## src/rtl/ps2_tone_map.sv

```systemverilog
// ps2_tone_map: turns a decoded PS/2 set-2 scan-code byte stream into a beeper tone
//   (half-period count + one-cycle new-note strobe + currently held make code).
// Latency: one cycle from the sampled make byte to key_flag/cnt_freq/key_code.
// Backpressure: none; every ps2_byte_valid cycle is consumed as exactly one byte.
// Ports: sys_clk, sys_rst_n (async active-low), ps2_byte[7:0], ps2_byte_valid,
//   cnt_freq[31:0], key_flag, key_code[7:0].
// Optional build macro UPPER_OCTAVE_EN: also map the Q..U row one octave up.
module ps2_tone_map #(
  parameter int CLK_FREQ       = 50_000_000,
  parameter int PREFIX_TIMEOUT = 50_000
) (
  input  logic        sys_clk,
  input  logic        sys_rst_n,
  input  logic [7:0]  ps2_byte,
  input  logic        ps2_byte_valid,
  output logic [31:0] cnt_freq,
  output logic        key_flag,
  output logic [7:0]  key_code
);

  localparam int TW = (PREFIX_TIMEOUT > 1) ? $clog2(PREFIX_TIMEOUT) : 1;
  localparam logic [TW-1:0] TO_LAST = TW'(PREFIX_TIMEOUT - 1);

  // Half-period counts, floor(CLK_FREQ / (2*f)), fixed at elaboration.
  localparam logic [31:0] CNT_C = 32'(CLK_FREQ / (2 * 262));
  localparam logic [31:0] CNT_D = 32'(CLK_FREQ / (2 * 294));
  localparam logic [31:0] CNT_E = 32'(CLK_FREQ / (2 * 330));
  localparam logic [31:0] CNT_F = 32'(CLK_FREQ / (2 * 349));
  localparam logic [31:0] CNT_G = 32'(CLK_FREQ / (2 * 392));
  localparam logic [31:0] CNT_A = 32'(CLK_FREQ / (2 * 440));
  localparam logic [31:0] CNT_B = 32'(CLK_FREQ / (2 * 494));

  localparam logic [7:0] BYTE_BRK = 8'hF0;
  localparam logic [7:0] BYTE_EXT = 8'hE0;

  typedef enum logic [1:0] {IDLE, BRK, EXT, EXT_BRK} state_t;

  state_t        state, state_nxt;
  logic [TW-1:0] to_cnt, to_cnt_nxt;
  logic          map_hit;
  logic [31:0]   map_cnt;
  logic [31:0]   cnt_freq_nxt;
  logic [7:0]    key_code_nxt;
  logic          key_flag_nxt;

  // Make-code lookup; the upper row is the lower-octave count halved.
  always_comb begin
    map_hit = 1'b1;
    map_cnt = '0;
    case (ps2_byte)
      8'h1C: map_cnt = CNT_C;
      8'h1B: map_cnt = CNT_D;
      8'h23: map_cnt = CNT_E;
      8'h2B: map_cnt = CNT_F;
      8'h34: map_cnt = CNT_G;
      8'h33: map_cnt = CNT_A;
      8'h3B: map_cnt = CNT_B;
`ifdef UPPER_OCTAVE_EN
      8'h15: map_cnt = CNT_C >> 1;
      8'h1D: map_cnt = CNT_D >> 1;
      8'h24: map_cnt = CNT_E >> 1;
      8'h2D: map_cnt = CNT_F >> 1;
      8'h2C: map_cnt = CNT_G >> 1;
      8'h35: map_cnt = CNT_A >> 1;
      8'h3C: map_cnt = CNT_B >> 1;
`else
`endif
      default: map_hit = 1'b0;
    endcase
  end

  // State register, timeout counter and registered outputs.
  always_ff @(posedge sys_clk or negedge sys_rst_n) begin
    if (!sys_rst_n) begin
      state    <= IDLE;
      to_cnt   <= '0;
      cnt_freq <= '0;
      key_flag <= 1'b0;
      key_code <= 8'h00;
    end else begin
      state    <= state_nxt;
      to_cnt   <= to_cnt_nxt;
      cnt_freq <= cnt_freq_nxt;
      key_flag <= key_flag_nxt;
      key_code <= key_code_nxt;
    end
  end

  // Next-state: prefix tracking plus prefix abandonment on timeout.
  always_comb begin
    state_nxt = state;
    if (ps2_byte_valid) begin
      case (state)
        IDLE: begin
          if (ps2_byte == BYTE_BRK)      state_nxt = BRK;
          else if (ps2_byte == BYTE_EXT) state_nxt = EXT;
        end
        EXT: begin
          if (ps2_byte == BYTE_BRK)      state_nxt = EXT_BRK;
          else if (ps2_byte != BYTE_EXT) state_nxt = IDLE;
        end
        default: state_nxt = IDLE;  // BRK / EXT_BRK consume one byte
      endcase
    end else if (state != IDLE && to_cnt == TO_LAST) begin
      // A byte in the expiry cycle takes the branch above, so it still
      // sees the prefix.
      state_nxt = IDLE;
    end
    // Counter only runs while a prefix waits without a byte; it never passes
    // TO_LAST because reaching it forces IDLE on the next idle cycle.
    if (ps2_byte_valid || state_nxt == IDLE) to_cnt_nxt = '0;
    else                                     to_cnt_nxt = to_cnt + TW'(1);
  end

  // Output: make/repeat/break handling on the registered outputs.
  always_comb begin
    cnt_freq_nxt = cnt_freq;
    key_code_nxt = key_code;
    key_flag_nxt = 1'b0;
    if (ps2_byte_valid) begin
      case (state)
        IDLE: begin
          // Repeat of the held key (typematic) must not retrigger the note.
          if (map_hit && ps2_byte != key_code) begin
            cnt_freq_nxt = map_cnt;
            key_code_nxt = ps2_byte;
            key_flag_nxt = 1'b1;
          end
        end
        BRK: begin
          // Releasing a key that was already superseded leaves the new one held.
          if (ps2_byte == key_code) key_code_nxt = 8'h00;
        end
        default: ;
      endcase
    end
  end

endmodule

```

## config.mk

```make
export PLATFORM = ihp-sg13g2
export DESIGN_NAME = ps2_tone_map
export DESIGN_NICKNAME = d
export VERILOG_FILES = /design/src/rtl/ps2_tone_map.sv
export SDC_FILE = /design/constraint.sdc
export NUM_CORES = 1
export LEC_CHECK = 0
export BUFFER_PORTS_ARGS = -buffer_cell sg13g2_buf_4
export CORE_ASPECT_RATIO = 0.7
export CORE_MARGIN = 17
export CORE_UTILIZATION = 40
export DETAILED_ROUTE_END_ITERATION = 12
export SLEW_MARGIN = 20
export SYNTH_ARGS = -nofsm -noshare
export SYNTH_HDL_FRONTEND = slang
export SYNTH_SLANG_ARGS = --single-unit
```

## constraint.sdc

```tcl
create_clock -name sys_clk -period 2.25 [get_ports sys_clk]
set_input_delay 0.225 -clock sys_clk [delete_from_list [all_inputs] [get_ports sys_clk]]
set_output_delay 0.225 -clock sys_clk [all_outputs]
set_load 0.03 [all_outputs]
```

; ---- After elaboration in Yosys (flattened, before gate mapping)
; Index checks and enable logic that the tools add are counted.
[word_totals]
output_inout_bits = 41
word_cells = 49
reg_bits = 59
in_bits = 11
[op_classes]
n_eq_ne = 17
addsub = 1
mux = 16
reduce_logical = 10
[ops]
columns = cell, n
row1 = 17-bit case mux with 7 select lines, 1
row2 = 8-bit by 6-bit equality test with 1-bit output (second input constant), 5
row3 = 16-bit by 1-bit adder with 16-bit output (second input constant), 1
row4 = 16-bit equality test (second input constant), 1
row5 = 8-bit by 5-bit equality test with 1-bit output (second input constant), 2
row6 = 8-bit equality test (second input constant), 2
row7 = 16-bit 2-to-1 mux, 1
row8 = 8-bit 2-to-1 mux, 2
row9 = 8-bit case mux with 2 select lines, 1
row10 = 2-bit 2-to-1 mux, 6
row11 = 8-bit equality test, 1
row12 = 8-bit inequality test, 1
row13 = 8-bit inequality test (second input constant), 1
row14 = 7-bit OR reduction, 1
row15 = 2-bit zero test, 2
row16 = 1-bit 2-to-1 mux, 4
row17 = 2-bit inequality test (second input constant), 2
row18 = 2-bit case mux with 2 select lines, 1
row19 = 4-bit AND reduction, 1
row20 = 2-bit nonzero test, 2
row21 = 3-bit AND reduction, 1
row22 = 2-bit by 1-bit equality test with 1-bit output (second input constant), 1
row23 = 2-bit equality test (second input constant), 1
row24 = 1-bit logical AND, 2
row25 = 1-bit logical OR, 1

; ---- Longest topological paths before layout
; Gate-level depths: netlist of the first run.
[depth]
depth_word = 8
depth_mapped = 8

; ---- Least setup slack after synthesis of the first run
; OpenSTA, ideal clock, no wires.
[synth_path]
kind = register -> register
from = register key_code[0]
to = register key_code[5]
n_path_buf = 2
stages_incl_launch_ff = 8
synth_period_minus_slack_ps = 1319
path_slack_ps = 931
arrival_ps = 1197
required_ps = 2128
path_cell_list = dfrbpq_1 > xnor2_1 > nand4_1 > o21ai_1 > or2_1 > buf_8 > buf_16 > mux2_1
[synth_between]
elab_chain_len = 4
word_cells_on_any_way = 6
[synth_rtl]
columns = element, line
row1 = "start, declared", 18  ; output logic [7:0] key_code
row2 = "start signal, assigned", 85  ; key_code <= key_code_nxt;
row3 = 8-bit inequality test, 124  ; if (map_hit && ps2_byte != key_code) begin
row4 = 1-bit logical AND, 124
row5 = 2-bit inequality test (no line), n/a
row6 = 4-bit AND reduction (no line) (*), n/a
; Every way passes the cells marked *; elsewhere a longest branch is shown, timed or not.
; A chain may end at the register's enable or synchronous reset.

; ---- Worst setup path after layout of the first run
[layout_path]
from = register key_code[3]
to = register key_code[3]
; Same word-level chain as after synthesis.

==> results of run 1 <==
## routing by layer
metal,part of all wire (%),vias up,track usage (%)
Metal2,49,784,12.8
Metal1,-,909,-
Metal4,0.095,0,0
Metal3,51,8,10.7
Metal5,0,-,0
## worst max-delay path: stages (launching register included)
cell      delay, ns
dfrbpq_1       0.22
xnor2_1        0.11
nand4_1        0.19
o21ai_1        0.25
or2_1          0.28
buf_1          0.22
mux2_1         0.19
## stage by stage
| step | util (%) | worst slack [ns] | hold WS (ns) |
|---|---|---|---|
| floorplan | - | 0.931 | 0.275 |
| global placement | 45.5 | 0.596 | 0.293 |
| detailed placement | 45.5 | 0.566 | 0.295 |
| CTS | 47.2 | 0.657 | 0.190 |
| global route | 47.2 | 0.531 | 0.178 |
| finish | 47.2 | 0.670 | 0.198 |
## worst paths after layout
path | start | endpoint | depth (start not counted)
hold reg to reg | cnt_freq[15] | cnt_freq[15] | 2
setup reg to reg | key_code[3] | key_code[3] | 6
max in group asynchronous | sys_rst_n | to_cnt[15] | 3
hold / removal | sys_rst_n | cnt_freq[12] | 1
min in group sys_clk | ps2_byte[4] | cnt_freq[14] | 2
setup / recovery | key_code[3] | key_code[3] | 6
## state kept, by name (all words and copies together), names as in the netlist
name      count
key_flag      1
cnt_freq     15
to_cnt       16
state         2
key_code      8
## power by group through the flow
stage / clock [mW] / sequential [mW] / combinational [mW]
after floorplan: 0 / 1.11 / 0.0975
after global placement: 0 / 1.08 / 0.206
after detailed placement: 0 / 1.08 / 0.207
after CTS: 0.336 / 1.07 / 0.208
after global routing: 0.362 / 1.07 / 0.222
final: 0.326 / 1.07 / 0.207
## cells in the final DEF, fill, tap and decap left out, types with 6 or more instances in the layout
cell type	netlist	routed
a21oi_1	9	9
buf_1	24	14
buf_4	0	45
dfrbpq_1	42	42
inv_1	8	14
mux2_1	16	16
nand2_1	12	12
nand3_1	11	11
nand4_1	6	6
nor2_1	19	19
nor2b_1	10	10
nor4_1	6	6
o21ai_1	12	12
tielo	1	15
xnor2_1	12	12
xor2_1	11	11
## cell families after synthesis
group	share of synthesized area (%)
other	0.174
buffers and inverters	8.83
DFF	49.3
xor gates and xnor gates	8.00
muxes	6.96
AOI/OAI and AO/OA	6.65
and+or+nand+nor	20.1
## cell type report
| class | instances | area (sq um) |
|---|---|---|
| Fill cell | 584 | 5340 |
| Sequential cell | 42 | 2060 |
| Multi-Input combinational cell | 157 | 1740 |
| Timing Repair Buffer | 50 | 624 |
| Clock buffer | 9 | 131 |
| Tie cell | 15 | 109 |
| Inverter | 10 | 68.9 |
| Clock inverter | 6 | 32.7 |
==> results.yml, run 1 <==
worst_hold_path:
  hp-class: "primary input to async pin"
power:
  swShare_pct: 19.0
  switchingPower_mw: 0.305
  leakagePower_nw: 359
  total_power_mw: 1.60
  seq_power_share_pct: 66.8
  power_density_nw_per_um2: 337
  p_comb_share_pct: 12.9
  pwr-share-clk_pct: 20.3
  ir_drop_mv: 4.69
  intPower_mw: 1.30
clock_network:
  cts_buffers: 9
  cts_tree: "built"
  cts_setup_buffers: 0
  clock-sinks: 42
  cts_root_buf: "buf_4"
  cts_resized: 0
  clkLatencyLatePin_ns: 0.23
  cts_buffer_depth: 2
  hold_buffers: 0
  cts_max_level: 3
  clkSlewWorstSetupHoldPaths_ns: 0.05
route:
  first_iter_violations: 122
  detail_route.wl_per_cell_um: 25.6
  routed-wl-metal4_um: 7
  drc: 0
  vias: 1701
  ant_nets: 0
  avgViaCountPerCell: 5.89
  metal2Wirelength_mm: 3.60
  first_pass_iters: 4
  dr_wl_metal3_mm: 3.79
  wl_mm: 7.40
synthesis:
  synthCells: 239
  ys_seq_area_share_pct: 49.3
  yosys.area.top_type: "dfrbpq_1"
  synth_commonest_cells: "dfrbpq_1 (42), buf_1 (24), nor2_1 (19)"
  yosys.cell_types.count: 32
  synth_most_common_cell: "dfrbpq_1"
  yosys_warnings: 1
  yosys-top-cells-area: "dfrbpq_1 (49%), mux2_1 (7.0%), buf_1 (4.2%), xnor2_1 (4.2%), xor2_1 (3.8%)"
  yosysTopAreaCellShare_pct: 49.3
  ys_ff_latch: 42
  syn_area_sq_um: 4170
  ys.flop_type: "dfrbpq_1"
  synth_area_per_cell_sq_um: 17.5
timing:
  drv_fanout: 0
  final_max_slew_viol_count: 0
  period_needed_ns: 1.58
  min_period_over_period_pct: 70.2
  fin_skew_ns: 0.00728
  max_freq_mhz: 633
  rsz0062_at_grt: "no"
  worst_pin_slew_ns: 0.375
  relSlewSlack_pct: 85.1
  setup_viol: 0
  finalHoldViolations: 0
  tns_ns: 0
critical_path:
  critPathKind: "register to register"
  worst_setup_path_start_kind: "register"
  endpoint_kind: "register"
  worstPathRequired_ns: 2.36
  cp_data_arrival_time_ns: 1.69
  worst-path-max-fanout: 8
  regToRegSetupSlack_ns: 0.67
cells_and_area:
  syn_to_final_growth_pct: 14.1
  final_nets: 296
  fin_cells: 289
  diodes: 0
  postLayoutCellArea_sq_um: 4760
  drive_above_1_share_pct: 16.6
place:
  gp_congestion: 0.494
  dp_cells: 274
  postPlaceCellArea_sq_um: 4600
  dp_hpwl_mm: 5.76
  port_buffers: 36
floorplan:
  initial_core_util_pct: 41.3
  n_tap_cell: 0
  die_area_sq_um: 18600
  core_area_sq_um: 10100
  io_pins: 52
  rows: 22
  die_y_um: 119
  die_x_um: 156
job:
  drv_cap: 0
grt:
  grt_overflow: 0
  grt_pass1_vias: 1881
  antenna_found_initial: 0
  grt_usage_pct: 5.81
  grt_pass1_wl_mm: 12.1
  grt_max_degree: 9
status:
  status: "finished, final reports clean"
No activity file was read; power rests on OpenSTA's default activity.
==> run 2: changes to the inputs <==
Settings changed: ABC_AREA set to 1.
Clock period 2.25 ns to 1.5 ns, I/O delays scaled along.
==> run 2 against run 1 <==
  * Design area grew 0.80%
  * Sequential power is 53% higher
  * Clock-buffer cell count is the same
  * Clock power increased by 54%
  * Routed wire length is 1.7% higher
  * Synthesized area shrank 5.8%
  * Non-clock buffer count grew 17
  * Highest routed layer unchanged
==> results.yml, run 2 <==
power:
  leakagePower_nw: 305
  power_density_nw_per_um2: 512
  ir_drop_mv: 10.7
critical_path:
  regToRegSetupSlack_ns: 0.11
  r2r-start: "to_cnt[0]"
  endpoint_kind: "register"
  worst_setup_path_start_kind: "register"
  r2r.worst_path.cells: 9
  cp_data_arrival_time_ns: 1.50
  worst-path-max-fanout: 4
  r2r_end: "to_cnt[14]"
  critPathKind: "register to register"
  worstPathRequired_ns: 1.61
timing:
  final_max_slew_viol_count: 0
  drv_fanout: 0
  rsz0062_at_grt: "yes"
  relSlewSlack_pct: 90.4
  min_period_over_period_pct: 92.4
  period_needed_ns: 1.39
  max_freq_mhz: 721
  fin_skew_ns: 0.00977
  holdWs_ns: 0.127
  finalHoldViolations: 0
  worst_pin_slew_ns: 0.240
  setup_viol: 0
route:
  drc: 0
  wl_mm: 7.53
  avgViaCountPerCell: 5.39
  ant_nets: 0
  first_iter_violations: 66
  detail_route.wl_per_cell_um: 22.2
  vias: 1827
  first_pass_iters: 4
floorplan:
  rows: 21
  die_x_um: 152
  die_y_um: 117
  die_area_sq_um: 17800
  io_pins: 52
  initial_core_util_pct: 41.9
  core_area_sq_um: 9370
  n_tap_cell: 0
synthesis:
  synth_area_per_cell_sq_um: 14.9
  ys.flop_type: "dfrbpq_1"
  yosys.area.top_type: "dfrbpq_1"
  synth_commonest_cells: "dfrbpq_1 (42), nand2_1 (38), nor2_1 (33)"
  ys_ff_latch: 42
  synthCells: 264
  yosys_warnings: 1
  syn_area_sq_um: 3930
  ys_seq_area_share_pct: 52.4
  yosys.cell_types.count: 26
  yosys-top-cells-area: "dfrbpq_1 (52%), nand2_1 (7.0%), nor2_1 (6.1%), o21ai_1 (5.5%), inv_1 (4.3%)"
  synth_most_common_cell: "dfrbpq_1"
  yosysTopAreaCellShare_pct: 52.4
grt:
  grt_pass1_vias: 1981
  antenna_found_initial: 0
  grt_overflow: 0
  grt_pass1_wl_mm: 12.0
  grt_usage_pct: 5.88
  grt_max_degree: 9
cells_and_area:
  final_nets: 346
  largest_reg_flops: 16
  syn_to_final_growth_pct: 22.2
  final_common_cell: "buf_4"
  largest_register: "to_cnt"
  mostFrequentLayoutCells: "buf_4 (47), dfrbpq_1 (40), nand2_1 (38)"
  top_regs: "to_cnt x16, cnt_freq x15, key_code x8"
  diodes: 0
  final_util_pct: 51.2
  drive_above_1_share_pct: 20.4
  nFillCells: 565
clock_network:
  clock-sinks: 42
  clkSlewWorstSetupHoldPaths_ns: 0.05
  cts_buffer_depth: 2
  cts_root_buf: "buf_4"
  cts_buffers: 9
  clkLatencyLatePin_ns: 0.23
  cts_max_level: 3
  hold_buffers: 0
  cts_tree: "built"
worst_hold_path:
  hp-class: "primary input to async pin"
place:
  dp_hpwl_mm: 5.97
  gp_congestion: 0.511
  port_buffers: 36
status:
  status: "finished, final reports clean"
job:
  drv_cap: 0
[run 2: cell types whose count changed after synthesis, sizes merged, moves of 8 or more]
cell / delta
xnor2: -9
buf: -8
inv: +24
nor3: +17
mux2: -16
nand2: +32
nor2: +15
o21ai: +12
[run 2: how the worst max path moves through the flow]
stage	start	endpoint	slack, ns	cells past startpoint
6_report	to_cnt[0]	to_cnt[14]	0.11	9
4_1_cts	to_cnt[0]	to_cnt[15]	0.14	9
3_3_place_gp	ps2_byte[6]	cnt_freq[16]	-0.008	13
5_1_grt	to_cnt[0]	to_cnt[14]	-0.04	9
2_1_floorplan	to_cnt[0]	to_cnt[15]	0.24	9
3_5_place_dp	ps2_byte[6]	cnt_freq[16]	-0.0005	13
[run 2: worst max-delay path: stages, from the launching register on]
cell      delay [ns]
dfrbpq_2        0.20
nand2_2         0.07
nor3_2          0.15
nand4_1         0.18
nor3_2          0.14
nand3_1         0.14
nor3_2          0.18
buf_1           0.11
o21ai_1         0.06
nor2b_1         0.05
[run 2: per-stage QoR]
stage               instance area (sq um)    TNS, ns  setup slack, ns  power [mW]  std cells
global placement                     4580    -0.0148         -0.00830        1.98        317
floorplan                            4030          0            0.243        1.82        278
CTS                                  4740          0            0.144        2.47        332
global route                         4800     -0.234          -0.0368        2.54        339
finish                               4800          0            0.114        2.46        339
detailed placement                   4580  -0.000555        -0.000509        1.97        317
[run 2: final cells by class]
| class | count | area [sq um] | share of cell area [%] |
|---|---|---|---|
| clock buffer | 9 | 131 | 2.72 |
| clock inverter | 6 | 32.7 | 0.680 |
| inverter | 34 | 191 | 3.97 |
| multi-input combinational | 166 | 1510 | 31.4 |
| sequential | 42 | 2060 | 42.9 |
| tie | 15 | 109 | 2.27 |
| timing repair buffer | 67 | 767 | 16.0 |
[run 2: what timing repair did]
action                     CTS  global route
hold endpoints to repair     0             0
setup buffers                0             7
gates resized for setup      0             3
setup endpoints to repair    0             5
[run 2: power by group]
group	switching (mW)	internal, mW
Combinational	0.185	0.128
Clock	0.268	0.233
Sequential	0.0355	1.61
[run 2: cells by family after synthesis]
family / Yosys count / synth area share, %
buffers and inverters: 55 / 9.14
other: 1 / 0.185
flip-flops: 42 / 52.4
XOR/XNOR: 9 / 3.32
AO/OA/AOI/OAI: 28 / 6.46
AND/OR/NAND/NOR: 129 / 28.5
[run 2: layer usage]
layer / wire length (um) / global-route usage, %
Metal5: 0 / 0
Metal4: 29 / 0
Metal3: 4010 / 11.0
Metal2: 3490 / 12.6
==> run 3: changes to the inputs <==
Settings changed: CORE_UTILIZATION 40 to 45, CTS_BUF_LIST set to sg13g2_buf_16, PLACE_DENSITY set to 0.69.
==> run 3 against run 2 <==
  * Register-to-register slack improved by 0.02 ns
  * Via count increased by 1.5%
  * Critical path type unchanged
  * Power increased by 31%
  * Sequential power about the same
  * Clock power increased by 150%
  * Routed wire length decreased by 4.6%
  * Combinational power about the same
  * Largest power group unchanged
  * Global-route usage increased by 0.43 points
  * Utilization increased by 8.9 points
  * Worst hold slack improved by 0.074 ns
  * Fmax increased by 1.3%
  * Sequential share of layout area decreased by 2.2 points
==> results.yml, run 3 (synthesis results as in run 2) <==
critical_path:
  r2r-start: "to_cnt[1]"
  worstPathRequired_ns: 1.54
  worst_setup_path_start_kind: "register"
  r2r.worst_path.cells: 9
  endpoint_kind: "register"
  r2r_end: "to_cnt[15]"
  cp_data_arrival_time_ns: 1.41
  regToRegSetupSlack_ns: 0.13
  critPathKind: "register to register"
  slowest_delay_ns: 0.19
  crit_top_cell: "nor3_2"
  crit_family: "simple AND/OR/NAND/NOR gates"
  path_buf_inv: 0
  cpMaxStageDelayCell: "nor3_2"
  worst-path-max-fanout: 4
  cp_cell_sequence: "nand2_2 > nor3_2 > nand4_1 > nor3_2 > nand3_1 > nor3_2 > nand2_2 > nand2b_2 > nor2b_2"
cells_and_area:
  drive_above_1_share_pct: 19.9
  final_nets: 344
  top_regs: "to_cnt x16, cnt_freq x15, key_code x8"
  largest_register: "to_cnt"
  fin_cells: 337
  final-seq-area_sq_um: 2060
  multiInputGateArea_sq_um: 1510
  final_common_cell: "dfrbpq_1"
  syn_to_final_growth_pct: 28.7
  largest_reg_flops: 16
  nFillCells: 448
  mostFrequentLayoutCells: "dfrbpq_1 (40), nand2_1 (38), buf_4 (38)"
  postLayoutCellArea_sq_um: 5060
  diodes: 0
floorplan:
  die_y_um: 112
  io_pins: 52
  n_tap_cell: 0
  die_x_um: 146
  rows: 20
  initial_core_util_pct: 46.7
  die_area_sq_um: 16300
  core_area_sq_um: 8420
route:
  drc: 0
  vias: 1855
  ant_nets: 0
  first_pass_iters: 4
  avgViaCountPerCell: 5.50
  wl_mm: 7.18
  first_iter_violations: 71
  detail_route.wl_per_cell_um: 21.3
clock_network:
  cts_root_buf: "buf_16"
  cts_buffers: 9
  clkSlewWorstSetupHoldPaths_ns: 0.02
  clock-sinks: 42
  hold_buffers: 0
  clkLatencyLatePin_ns: 0.16
  cts_max_level: 3
  cts_buffer_depth: 2
  cts_tree: "built"
place:
  gp_congestion: 0.531
  port_buffers: 36
  pre_cts_slack_ns: 0.0428
  dp_hpwl_mm: 5.70
  dp_cells: 317
  postPlaceCellArea_sq_um: 4580
timing:
  max_freq_mhz: 731
  min_period_over_period_pct: 91.2
  period_needed_ns: 1.37
  fin_skew_ns: 0.00361
  final.setup.worst_slack_ns: 0.132
  drv_fanout: 0
  final_max_slew_viol_count: 0
  setup_viol: 0
  rsz0062_at_grt: "yes"
  relSlewSlack_pct: 90.6
  finalHoldViolations: 0
  worst_pin_slew_ns: 0.237
grt:
  grt_pass1_wl_mm: 11.6
  antenna_found_initial: 0
  grt_overflow: 0
  grt_usage_pct: 6.31
  grt_max_degree: 9
  grt_pass1_vias: 1951
power:
  ir_drop_mv: 4.97
  leakagePower_nw: 243
  power_density_nw_per_um2: 634
status:
  status: "finished, final reports clean"
job:
  drv_cap: 0
worst_hold_path:
  hp-class: "primary input to async pin"
## run 3: where the power goes
group | internal [mW] | switching [mW]
logic | 0.129 | 0.186
registers | 1.62 | 0.0323
clock network | 0.882 | 0.361
total | 2.63 | 0.579
## run 3: how the worst max path moves through the flow
stage	to	startpoint	depth (start not counted)	slack [ns]
2_1_floorplan	to_cnt[15]	to_cnt[0]	9	0.24
3_3_place_gp	cnt_freq[15]	ps2_byte[6]	13	-0.005
3_5_place_dp	cnt_freq[15]	ps2_byte[3]	13	0.04
4_1_cts	to_cnt[15]	to_cnt[1]	9	0.14
5_1_grt	to_cnt[15]	to_cnt[1]	9	-0.02
6_report	to_cnt[15]	to_cnt[1]	9	0.13
## run 3: per-layer routing
layer   GRT usage, %  vias up  wire [um]  share of wire [%]
Metal5             0        -          2              0.028
Metal4             0        2        159                2.2
Metal3          11.7       34       3700                 51
Metal2          13.8      824       3320                 46
Metal1             -      995          -                  -
## run 3: layout make-up
cell class | instances | share of cell area [%]
multi-input combinational | 166 | 29.8
inverter | 34 | 3.77
clock buffer | 9 | 8.07
tie | 15 | 2.15
timing repair buffer | 65 | 14.8
clock inverter | 6 | 0.646
sequential | 42 | 40.7
## run 3: worst reg2reg max path, stage by stage, from the launching register on
cell and delay (ns):
dfrbpq_2 0.18, nand2_2 0.07, nor3_2 0.13, nand4_1 0.18, nor3_2 0.11, nand3_1 0.17, nor3_2 0.19, nand2_2 0.08
nand2b_2 0.03, nor2b_2 0.09
## run 3: through the flow
step                      power (mW)  hold slack (ns)  setup TNS, ns  util [%]
after floorplan                 1.82            0.247              0         -
final                           3.21            0.201              0      60.1
after global placement          1.98            0.267       -0.00475      54.4
after detailed placement        1.98            0.274              0      54.4
after global routing            3.31            0.203        -0.0194      60.1
after CTS                       3.23            0.191              0      59.6
## run 3: what timing repair did
action,in CTS,in global routing
gates resized for setup,0,2
setup buffers,0,5
endpoints found under the hold margin,0,0
endpoints found under the setup margin,0,1
